## src/rtl/bin2bcd_4digit.sv

```systemverilog
// Sequential shift-add-3 binary-to-BCD converter for the 4-digit 7-segment driver.
// One conversion takes IN_WIDTH shift cycles. Values above 9999 are shown as all-F digits.
module bin2bcd_4digit #(
    parameter int IN_WIDTH = 14
) (
    input  logic                CLK,
    input  logic                RESET,
    input  logic                START,
    input  logic [IN_WIDTH-1:0] BIN_IN,
    output logic                BUSY,
    output logic                DONE,
    output logic                OVF,
    output logic [3:0]          D3,
    output logic [3:0]          D2,
    output logic [3:0]          D1,
    output logic [3:0]          D0
);

    typedef enum logic [0:0] {
        ST_IDLE  = 1'b0,
        ST_SHIFT = 1'b1
    } state_t;

    localparam logic [3:0] LAST_CNT = 4'(IN_WIDTH - 1);

    state_t                state_reg,  state_next;
    logic [IN_WIDTH-1:0]   bin_sr_reg, bin_sr_next;
    logic [15:0]           bcd_sr_reg, bcd_sr_next;
    logic [3:0]            cnt_reg,    cnt_next;
    logic                  ovf_q_reg,  ovf_q_next;
    logic                  busy_reg,   busy_next;
    logic                  done_reg,   done_next;
    logic                  ovf_reg,    ovf_next;
    logic [15:0]           digits_reg, digits_next;

    logic [15:0]           bcd_adj;
    logic [15:0]           bcd_shifted;
    logic [IN_WIDTH-1:0]   bin_shifted;
    logic                  bin_too_big;

    // Add-3 correction on every BCD nibble before the shift.
    genvar gi;
    generate
        for (gi = 0; gi < 4; gi++) begin : g_adj
            logic [3:0] nib;
            assign nib = bcd_sr_reg[gi*4 +: 4];
            assign bcd_adj[gi*4 +: 4] = (nib >= 4'd5) ? (nib + 4'd3) : nib;
        end
    endgenerate

    // The corrected BCD MSB falls off the top; it is always zero for legal widths.
    assign {bcd_shifted, bin_shifted} = {bcd_adj, bin_sr_reg} << 1;

    // Zero-extend before comparing so narrow widths never truncate the constant.
    assign bin_too_big = ({{(32 - IN_WIDTH){1'b0}}, BIN_IN} > 32'd9999);

    always_ff @(posedge CLK) begin
        if (!RESET) begin
            state_reg  <= ST_IDLE;
            bin_sr_reg <= '0;
            bcd_sr_reg <= '0;
            cnt_reg    <= '0;
            ovf_q_reg  <= 1'b0;
            busy_reg   <= 1'b0;
            done_reg   <= 1'b0;
            ovf_reg    <= 1'b0;
            digits_reg <= '0;
        end else begin
            state_reg  <= state_next;
            bin_sr_reg <= bin_sr_next;
            bcd_sr_reg <= bcd_sr_next;
            cnt_reg    <= cnt_next;
            ovf_q_reg  <= ovf_q_next;
            busy_reg   <= busy_next;
            done_reg   <= done_next;
            ovf_reg    <= ovf_next;
            digits_reg <= digits_next;
        end
    end

    always_comb begin
        state_next  = state_reg;
        bin_sr_next = bin_sr_reg;
        bcd_sr_next = bcd_sr_reg;
        cnt_next    = cnt_reg;
        ovf_q_next  = ovf_q_reg;
        busy_next   = busy_reg;
        done_next   = 1'b0;
        ovf_next    = ovf_reg;
        digits_next = digits_reg;

        case (state_reg)
            ST_IDLE: begin
                if (START) begin
                    bin_sr_next = BIN_IN;
                    bcd_sr_next = '0;
                    ovf_q_next  = bin_too_big;
                    cnt_next    = '0;
                    busy_next   = 1'b1;
                    state_next  = ST_SHIFT;
                end
            end
            ST_SHIFT: begin
                bcd_sr_next = bcd_shifted;
                bin_sr_next = bin_shifted;
                cnt_next    = cnt_reg + 4'd1;
                if (cnt_reg == LAST_CNT) begin
                    state_next  = ST_IDLE;
                    busy_next   = 1'b0;
                    done_next   = 1'b1;
                    ovf_next    = ovf_q_reg;
                    digits_next = ovf_q_reg ? 16'hFFFF : bcd_shifted;
                end
            end
            default: begin
                state_next = ST_IDLE;
            end
        endcase
    end

    assign BUSY = busy_reg;
    assign DONE = done_reg;
    assign OVF  = ovf_reg;
    assign D3   = digits_reg[15:12];
    assign D2   = digits_reg[11:8];
    assign D1   = digits_reg[7:4];
    assign D0   = digits_reg[3:0];

endmodule

```

## config.mk

```make
export PLATFORM = asap7
export DESIGN_NAME = bin2bcd_4digit
export DESIGN_NICKNAME = d
export VERILOG_FILES = /design/src/rtl/bin2bcd_4digit.sv
export SDC_FILE = /design/constraint.sdc
export NUM_CORES = 1
export LEC_CHECK = 0
export BUFFER_PORTS_ARGS = -buffer_cell BUFx2_ASAP7_75t_R
export CAP_MARGIN = 20
export CORE_MARGIN = 1.5
export CORE_UTILIZATION = 60
export CORNER = TC
export CTS_CLUSTER_SIZE = 24
export DETAILED_ROUTE_END_ITERATION = 12
export PLACE_DENSITY = 0.83
export SKIP_LAST_GASP = 1
export SYNTH_ARGS = -nofsm -noshare
export SYNTH_HDL_FRONTEND = slang
export SYNTH_SLANG_ARGS = --single-unit
```

## constraint.sdc

```tcl
# times in ps, capacitances in fF
create_clock -name CLK -period 400 [get_ports CLK]
set_clock_uncertainty 10 [all_clocks]
set_input_delay 40 -clock CLK [delete_from_list [all_inputs] [get_ports CLK]]
set_output_delay 40 -clock CLK [all_outputs]
set_load 1 [all_outputs]
```

# == After elaboration in Yosys (flattened, before gate mapping) ==
# Index checks and enable logic that the tools add are counted.
# W data, S select, Z words.
# op_classes
addsub,5
order_cmp,5
eq_ne,3
muxes,18
bitwise,1
reduce_logical,4
# op_table
cell,n
$mux W16,2
$pmux W16 S2,1
$pmux W14 S2,1
$ge A4 B3 Y1 const B,4
$mux W4,4
$gt A14 B14 Y1 const B,1
$mux W14,1
$add A4 B2 Y4 const B,3
$pmux W4 S2,1
$reduce_and A2 Y1,4
$mux W1,5
$add A4 B1 Y4 const B,1
$eq A4 B4 Y1 const B,1
$pmux W1 S2,2
$add A3 B2 Y3 const B,1
$mux W3,1
$ne A2 B1 Y1 const B,1
$ne A2 B2 Y1 const B,1
$not A1 Y1,1
# word_totals
regBits,55
in_bits,17
output_inout_bits,19
word_cells,45

# == Longest topological paths before layout ==
# Gate-level depths: netlist of run 1.
# depth
ltp_word,3
depth_mapped,6
depth_no_buf,4

# == Least setup slack after synthesis of run 1 ==
# OpenSTA, ideal clock, no wires.
# synth_path
path_kind,flip-flop to flip-flop
startpoint,reg state_reg
endpoint,reg digits_reg[0]
setup_time_ps,21.6
t_arrival_ps,198.9
t_required_ps,368.4
path_slack_ps,169.5
path_stages_with_launch,7
path_buffers,3
synth_period_minus_slack_ps,230.5
path_cell_list,DFFHQNx1 -> BUFx6f -> OR5x1 -> BUFx6f -> BUFx12f -> AO21x1 -> AOI21x1
# synth_via
elab_chain_len,1
# synth_lines
element,line,text
start: declaration,26,"state_t state_reg, state_next;"
start signal: assignment,69,state_reg <= state_next;
$reduce_and A2 Y1 (no source line),n/a,
end signal: assignment,77,digits_reg <= digits_next;
end: declaration,34,"logic [15:0] digits_reg, digits_next;"
# No other way between the ends.
# A chain may end at the register's enable or synchronous reset.

# == Final worst setup path of run 1 ==
# layout_path
startpoint,reg state_reg
endpoint,reg digits_reg[12]
# The elaborated chain is that of the path after synthesis.

==> impl_metrics.tcl, run 1 <==
set metrics [dict create \
    ios 36 \
    critical_path_arrival_ps 328 \
    dp_hpwl_um 444 \
    grt_usage_pct 6.10 \
    h-tree-depth 2 \
    fmax_mhz 3420 \
    vias 2518 \
    ctsResizeCount 0 \
    final_cell_area_um2 42.2 \
    tritoncts "done" \
    hold_start "RESET" \
    final_util_pct 67.4 \
    firstDrtPassIters 3 \
    fin_nets 330 \
    path_clk_slew_ps 43 \
    clk_latency_ps 57 \
    rows 29 \
    routedWlPerCell_um 1.65 \
    area_growth_pct 8.47 \
    final_cell_mix "DFFHQNx1, BUFx2, INVx1, NAND2x1, OA211x2" \
    worst_slew_pin_slew_ps 144 \
    grt_pass1_vias 2242 \
    synth_warnings 1 \
    cts_num_sinks 55 \
    outcome "finished clean" \
    final_cells 370 \
    max_slew_margin_pct 55.0 \
    place.gp.congestion 0.530 \
    hold_ws_ps 6.36 \
    drt-total-wl_um 610 \
    vias_per_cell 6.81 \
    postSynthCellCount 285 \
    dp_cells 363 \
    cts_made_buffers 5 \
    die_area_um2 122 \
    synth_cell_type_count 27 \
    critPathKind "flop to flop" \
    io_buffers 35 \
    leakage_nw 36.1 \
    finalMaxSlewViolations 0 \
    rsz0062_at_grt "false" \
    core-area_um2 62.6 \
    vdd_drop_max_mv 1.61 \
    seq_area_frac_synth_pct 41.2 \
    syn_nets 302 \
    drc_errors 0 \
    grt_max_degree 39 \
    syn_area_per_cell_um2 0.136 \
    setup_slack_ps 108 \
    die_w_um 11.1 \
    cts.root.buffer_cell "BUFx2" \
    grt_remaining_overflow 0 \
    worstSetupEndpointType "flop" \
    finalCriticalPeriod_ps 292 \
    hold_violations 0 \
    power_density_nw_per_um2 6140 \
    setup_viol 0 \
    power.total_mw 0.259 \
    hp-class "input port to flop" \
    finalCritPeriodShare_pct 73.0 \
    worst-r2r-setup-slack_ps 108 \
    critical_path_required_ps 436 \
    diodes 0 \
    max_cap_viol_count 0 \
    syn_area_um2 38.9 \
    reg2reg_from "state_reg" \
    fin_tns_setup_ps 0 \
    ctsLongestPathBuffers 2 \
    layout_commonest_cell "DFFHQNx1" \
    antenna_left 0 \
    pre_cts_ws_ps 113 \
    die_h_um 11.1 \
    synth_seq_cells 55 \
    path_max_fanout 17 \
    grt_pass1_wl_mm 1.00 \
    drive_above_1_share_pct 30.4 \
    crit_path_start "state_reg" \
    initial_core_util_pct 62.1 \
    post_dp_cell_area_um2 41.7 \
    crit_path_start_kind "flop" \
    first_iter_violations 65 \
]
## final cells by class
cell class | count | area (um2)
fillers | 311 | 20.4
inverters | 36 | 1.57
clock buffers | 6 | 0.437
flip-flops and latches | 55 | 16.0
multi-input cells | 175 | 19.5
repair buffers | 40 | 2.97
well taps | 58 | 1.69
## power breakdown
group / total, mW / internal, mW / switching, mW
Sequential: 0.170 / 0.166 / 0.00369
Clock: 0.0614 / 0.0154 / 0.0460
Combinational: 0.0276 / 0.0119 / 0.0157
## Yosys cell counts
| cell type | n | area share [%] |
|---|---|---|
| DFFHQNx1 | 55 | 41 |
| INVx1 | 36 | 4.0 |
| BUFx6f | 3 | 1.1 |
| OAI21x1 | 1 | 0.30 |
| AO21x1 | 19 | 4.3 |
| AOI211x1 | 13 | 5.8 |
| NOR2x1 | 5 | 1.1 |
| OR3x1 | 15 | 3.4 |
| OR4x1 | 1 | 0.26 |
| XNOR2x2 | 1 | 0.41 |
| AOI21x1 | 8 | 2.4 |
| BUFx3 | 1 | 0.22 |
| NOR2x2 | 1 | 0.37 |
| AO32x1 | 6 | 1.8 |
| OR5x1 | 1 | 0.30 |
| AND4x1 | 2 | 0.52 |
| OA211x2 | 22 | 6.6 |
| AND2x2 | 11 | 2.5 |
| BUFx2 | 14 | 2.6 |
| AND3x1 | 5 | 1.1 |
| AOI221x1 | 10 | 5.2 |
| OA21x2 | 8 | 2.1 |
| XOR2x2 | 3 | 1.2 |
| OR2x2 | 3 | 0.67 |
| BUFx12f | 1 | 0.67 |
| OAI22x1 | 4 | 1.5 |
| NAND2x1 | 36 | 8.1 |
## layer usage
layer | global-route usage, % | routed length (um) | vias to the layer above
M1 | - | - | 1044
M2 | 13.4 | 252 | 1343
M3 | 12.2 | 296 | 112
M4 | 2.74 | 51 | 19
M5 | 1.42 | 10 | 0
M6 | 0 | 0 | 0
M7 | 0 | 0 | -
## worst paths after layout
kind | endpoint | cells after the start
setup / recovery | digits_reg[12] | 4
hold reg to reg | bin_sr_reg[4] | 1
hold / removal | cnt_reg[3] | 2
setup reg to reg | digits_reg[12] | 4
## critical path, cell delays in order (launching register included)
cell and delay [ps]:
DFFHQNx1 89, OR5x1 81, BUFx3 49, NAND2x1 18, OA211x2 28
## kinds of logic (layout without fill, tap and decap cells)
| logic type | count (synthesis) | in the layout | share of synthesized area [%] |
|---|---|---|---|
| xor+xnor | 4 | 4 | 1.65 |
| simple gates | 80 | 80 | 18.3 |
| flops | 55 | 55 | 41.2 |
| compound gates | 91 | 91 | 30.1 |
| buf+inv | 55 | 82 | 8.70 |
## repair_timing
item	4_1_cts	5_1_grt
hold endpoints to repair	0	1
hold buffers	0	1
setup buffers	0	0
Note: power is estimated with default switching activity, not from simulation.
==> run 2: changes to the inputs <==
--- a/config.mk
+++ b/config.mk
@@ -5,14 +5,15 @@
 export SDC_FILE = /design/constraint.sdc
 export NUM_CORES = 1
 export LEC_CHECK = 0
+export ABC_AREA = 1
 export BUFFER_PORTS_ARGS = -buffer_cell BUFx2_ASAP7_75t_R
 export CAP_MARGIN = 20
 export CORE_MARGIN = 1.5
-export CORE_UTILIZATION = 60
+export CORE_UTILIZATION = 53
 export CORNER = TC
 export CTS_CLUSTER_SIZE = 24
 export DETAILED_ROUTE_END_ITERATION = 12
-export PLACE_DENSITY = 0.83
+export PLACE_DENSITY = 0.78
 export SKIP_LAST_GASP = 1
 export SYNTH_ARGS = -nofsm -noshare
 export SYNTH_HDL_FRONTEND = slang
==> constraint.sdc (replaced) <==
# times in ps, capacitances in fF
create_clock -name CLK -period 240 [get_ports CLK]
set_clock_uncertainty 10 [all_clocks]
set_input_delay 24 -clock CLK [delete_from_list [all_inputs] [get_ports CLK]]
set_output_delay 24 -clock CLK [all_outputs]
set_load 1 [all_outputs]
==> impl_metrics.tcl, run 2 <==
set metrics [dict create \
    place.gp.congestion 0.508 \
    synth-xor-area-share_pct 2.94 \
    ys.flop_type "DFFHQNx1" \
    power_density_nw_per_um2 9850 \
    rows 33 \
    vias 3035 \
    core-area_um2 80.4 \
    fmax_mhz 4350 \
    cts.root.buffer_cell "BUFx2" \
    async_reset_ff_share_pct 0 \
    finalCriticalPeriod_ps 230 \
    ctsLongestPathBuffers 2 \
    yosys.area.top_type_share_pct 36.8 \
    seq_area_frac_synth_pct 36.8 \
    finalCritPeriodShare_pct 95.9 \
    grt_pass1_wl_mm 1.30 \
    dp_hpwl_um 572 \
    post_dp_cell_area_um2 48.8 \
    critical_path_required_ps 279 \
    syn_nets 359 \
    max_slew_margin_pct 63.9 \
    io_buffers 35 \
    dp_cells 447 \
    critical_path_arrival_ps 269 \
    final_util_pct 64.0 \
    syn_area_per_cell_um2 0.128 \
    antenna_left 0 \
    synth-compound-area-share_pct 30.1 \
    multi_input_area_um2 23.3 \
    synth_common_cells "DFFHQNx1, INVx1, AOI21x1" \
    area_growth_pct 17.9 \
    worstSetupEndpointType "flop" \
    drc_errors 0 \
    hold_ws_ps 2.64 \
    cts_made_buffers 5 \
    vias_per_cell 6.38 \
    die_area_um2 146 \
    die_w_um 12.1 \
    initial_core_util_pct 54.3 \
    critPathKind "flop to flop" \
    synth_cell_type_count 26 \
    grt_remaining_overflow 0 \
    final.fill_count 412 \
    grt_usage_pct 6.63 \
    synthTopCellsByArea "DFFHQNx1, AOI21x1, OAI21x1" \
    worst_slew_pin_slew_ps 116 \
    crit_path_start_kind "flop" \
    firstDrtPassIters 2 \
    drt-total-wl_um 777 \
    ios 36 \
    fin_nets 426 \
    leakage_nw 49.5 \
    synth_most_common_cell "DFFHQNx1" \
    finalMaxSlewViolations 0 \
    syn_area_um2 43.6 \
    clk_latency_ps 59 \
    first_iter_violations 35 \
    tritoncts "done" \
    synthAdderAreaFrac_pct 0 \
    synthSimpleGateAreaFrac_pct 20.3 \
    diodes 0 \
    hold_violations 0 \
    h-tree-depth 2 \
    routedWlPerCell_um 1.63 \
    path_max_fanout 22 \
    postSynthCellCount 342 \
    vdd_drop_max_mv 4.32 \
    die_h_um 12.1 \
    final_cell_area_um2 51.4 \
    synth_top_cell_by_area "DFFHQNx1" \
    fin_tns_setup_ps 0 \
    layout_commonest_cell "BUFx2" \
    final_cell_mix "BUFx2, DFFHQNx1, INVx1, AOI21x1, NAND2x1" \
    synth_warnings 1 \
    synth_comb_area_leader "compound AO/OA/AOI/OAI gates" \
    max_cap_viol_count 0 \
    setup_viol 0 \
    final-seq-area_um2 16.1 \
    hp-class "input port to flop" \
    final_cells 476 \
    rsz0062_at_grt "false" \
    grt_pass1_vias 2895 \
    cts_setup_buffers 0 \
    path_clk_slew_ps 48 \
    worst-r2r-setup-slack_ps 10 \
    cts_num_sinks 55 \
    drive_above_1_share_pct 31.5 \
    synth_seq_cells 55 \
    outcome "finished clean" \
    grt_max_degree 34 \
]
## run 2: timing repair
action,CTS,global route
hold buffers,16,5
resized for setup,0,2
setup endpoints to repair,0,10
endpoints found under the hold margin,17,5
## run 2: cells by family (layout without fill, tap and decap cells)
| logic type | after synthesis | after routing |
|---|---|---|
| and+or+nand+nor | 93 | 93 |
| AOI/OAI and AO/OA | 111 | 111 |
| DFF | 55 | 55 |
| buffers and inverters | 75 | 143 |
| xor gates and xnor gates | 8 | 8 |
## run 2: final timing paths
path             start              to  depth (start not counted)
max          state_reg  bin_sr_reg[10]                          4
min          BIN_IN[0]   bin_sr_reg[0]                          4
max reg2reg  state_reg  bin_sr_reg[10]                          4
min reg2reg       BUSY            BUSY                          1
## run 2: per-stage QoR
| stage | worst slack [ps] | total power [mW] |
|---|---|---|
| 2_1_floorplan | 6.24 | 0.331 |
| 3_3_place_gp | 10.9 | 0.343 |
| 3_5_place_dp | 5.60 | 0.343 |
| 4_1_cts | 2.37 | 0.506 |
| 5_1_grt | 2.42 | 0.519 |
| 6_report | 9.93 | 0.507 |
## run 2: final cells by class
class	instances	area share [%]
Multi-Input combinational cell	212	45.2
Sequential cell	55	31.2
Timing Repair Buffer	81	13.0
Inverter	54	4.73
Tap cell	66	3.74
Clock buffer	8	2.10
## run 2: layer usage
metal | part of all wire (%) | track usage, % | routed length (um)
M5 | 4.1 | 2.19 | 32
M3 | 49 | 13.3 | 382
M6 | 0 | 0 | 0
M4 | 7.9 | 1.72 | 61
M7 | 0 | 0 | 0
M2 | 39 | 15.0 | 301
## run 2: critical path: stages, from the launching register on
cell and delay, ps:
DFFHQNx2 83, INVx2 16, BUFx3 45, AO22x1 40, OA21x2 23
## run 2: power by group
| group | switching (mW) | internal, mW | leakage, nW |
|---|---|---|---|
| sequential | 0.00486 | 0.276 | 12.2 |
| clock | 0.0857 | 0.0841 | 1.43 |
| combinational | 0.0314 | 0.0248 | 35.9 |
| total | 0.122 | 0.385 | 49.5 |
==> run 3: changes to the inputs <==
--- a/config.mk
+++ b/config.mk
@@ -13,6 +13,7 @@
 export CORNER = TC
 export CTS_CLUSTER_SIZE = 24
 export DETAILED_ROUTE_END_ITERATION = 12
+export GPL_TIMING_DRIVEN = 0
 export PLACE_DENSITY = 0.78
 export SKIP_LAST_GASP = 1
 export SYNTH_ARGS = -nofsm -noshare
==> impl_metrics.tcl, run 3 (same netlist as run 2, synthesis figures left out) <==
set metrics [dict create \
    outcome "finished clean" \
    grt_remaining_overflow 0 \
    critPathMaxStageDelay_ps 62 \
    hold_path_end "bin_sr_reg[4]" \
    power.total_mw 0.463 \
    core-area_um2 80.4 \
    h-tree-depth 2 \
    hold_start "BIN_IN[4]" \
    hold_depth 4 \
    final_util_pct 64.4 \
    crit_path_start "state_reg" \
    rows 33 \
    antenna_left 0 \
    vias 3024 \
    die_w_um 12.1 \
    reg2regPathDepth 6 \
    initial_core_util_pct 54.3 \
    worst_slew_pin_slew_ps 68.8 \
    fin_nets 435 \
    multi_input_area_um2 23.3 \
    reg2reg_from "state_reg" \
    vias_per_cell 6.24 \
    critPathBufInv 2 \
    crit_path_start_kind "flop" \
    critPathKind "flop to flop" \
    cts_made_buffers 5 \
    grt_max_degree 16 \
    firstDrtPassIters 4 \
    final_cell_mix "BUFx2, DFFHQNx1, AOI21x1" \
    area_growth_pct 18.7 \
    worst-r2r-setup-slack_ps 8 \
    setup_viol 0 \
    critPathSlowestCell "DFFHQNx1" \
    hold_violations 0 \
    diodes 0 \
    max_slew_margin_pct 78.5 \
    critical_path_arrival_ps 264 \
    final-seq-area_um2 16.0 \
    grt_pass1_vias 2815 \
    routedWlPerCell_um 1.60 \
    cts.root.buffer_cell "BUFx2" \
    die_h_um 12.1 \
    hp-class "input port to flop" \
    grt_pass1_wl_mm 1.27 \
    worstSetupEndpointType "flop" \
    cp_top_family "simple AND/OR/NAND/NOR gates" \
    cts_num_sinks 55 \
    critical_path_required_ps 272 \
    ios 36 \
    finalMaxSlewViolations 0 \
    drc_errors 0 \
    fmax_mhz 4310 \
    path_max_fanout 10 \
    tritoncts "done" \
    place.gp.congestion 0.516 \
    crit_chain "BUFx6f -> NOR2x2 -> NAND2x2 -> BUFx2 -> OR3x1 -> AOI21x1" \
    first_iter_violations 44 \
    grt_usage_pct 6.49 \
    io_buffers 34 \
    clk_latency_ps 59 \
    finalCritPeriodShare_pct 96.8 \
    max_cap_viol_count 0 \
    path_depth 6 \
    path_clk_slew_ps 50 \
    dp_hpwl_um 578 \
    final.fill_count 415 \
    r2r-end "digits_reg[0]" \
    drive_above_1_share_pct 33.2 \
    fin_tns_setup_ps 0 \
    vdd_drop_max_mv 2.89 \
    finalCriticalPeriod_ps 232 \
    power_density_nw_per_um2 8940 \
    die_area_um2 146 \
    drt-total-wl_um 777 \
    leakage_nw 49.8 \
    ctsLongestPathBuffers 2 \
    layout_commonest_cell "BUFx2" \
]
run 3: changes by cell type in the layout (fill, tap and decap cells not counted):
cell / previous run / this run
BUFx2: 62 / 80
BUFx5: 0 / 1
INVx3: 1 / 2
BUFx10: 1 / 0
DFFHQNx1: 54 / 55
BUFx6f: 7 / 3
BUFx4f: 0 / 2
DFFHQNx2: 1 / 0
NOR2x1: 20 / 19
BUFx3: 18 / 10
BUFx12f: 0 / 2
NOR2x2: 1 / 2
BUFx24: 1 / 0
INVx1: 50 / 49
run 3: worst max-delay path by stage:
stage	slack [ps]	end
2_1_floorplan	6	digits_reg[11]
3_5_place_dp	-10	digits_reg[15]
4_1_cts	3	digits_reg[0]
6_report	8	digits_reg[0]
5_1_grt	-0.7	digits_reg[0]
3_3_place_gp	-9	digits_reg[13]
run 3: power breakdown:
group	total [mW]	internal, mW	leakage (nW)	switching [mW]
combinational	0.0584	0.0257	37.0	0.0327
sequential	0.280	0.276	12.1	0.00439
clock	0.124	0.0405	0.682	0.0839
total	0.463	0.342	49.8	0.121
run 3: layer usage:
metal	vias to the layer above	part of all wire (%)	wire, um	track usage [%]
M7	-	0	0	0
M4	28	7.3	57	1.69
M6	0	0	0	0
M3	131	48	374	12.9
M5	0	3.5	27	1.80
M1	1256	-	-	-
M2	1609	41	318	15.1
run 3: worst reg2reg max path, stage by stage, from the launching register on:
cell	delay, ps
DFFHQNx1	62
BUFx6f	24
NOR2x2	15
NAND2x2	15
BUFx2	38
OR3x1	38
AOI21x1	13
run 3: area by class of cell:
type                    instances  area share [%]
repair buffers                 69            10.5
multi-input cells             212            45.0
clock buffers                   8            1.30
flip-flops and latches         55            31.0
inverters                      54            4.76
well taps                      66            3.72
plain buffers                  21            3.75
run 3: what timing repair did:
action                                  4_1_cts  5_1_grt
endpoints found under the setup margin       30       14
gates resized for setup                       3        5
pin swaps                                     1        1
gates cloned                                  0        1
endpoints found under the hold margin        19        5
setup buffers                                 3        6
hold buffers                                 20        5
run 3: stage by stage:
stage	setup WS (ps)	hold slack (ps)	cell area, um2	instances
after global placement	-8.68	44.8	48.0	442
after floorplan	6.24	33.7	43.6	342
after CTS	2.62	0.0289	50.5	473
final	7.78	3.87	51.8	485
after global routing	-0.672	1.50	51.8	485
after detailed placement	-9.73	44.8	48.0	442
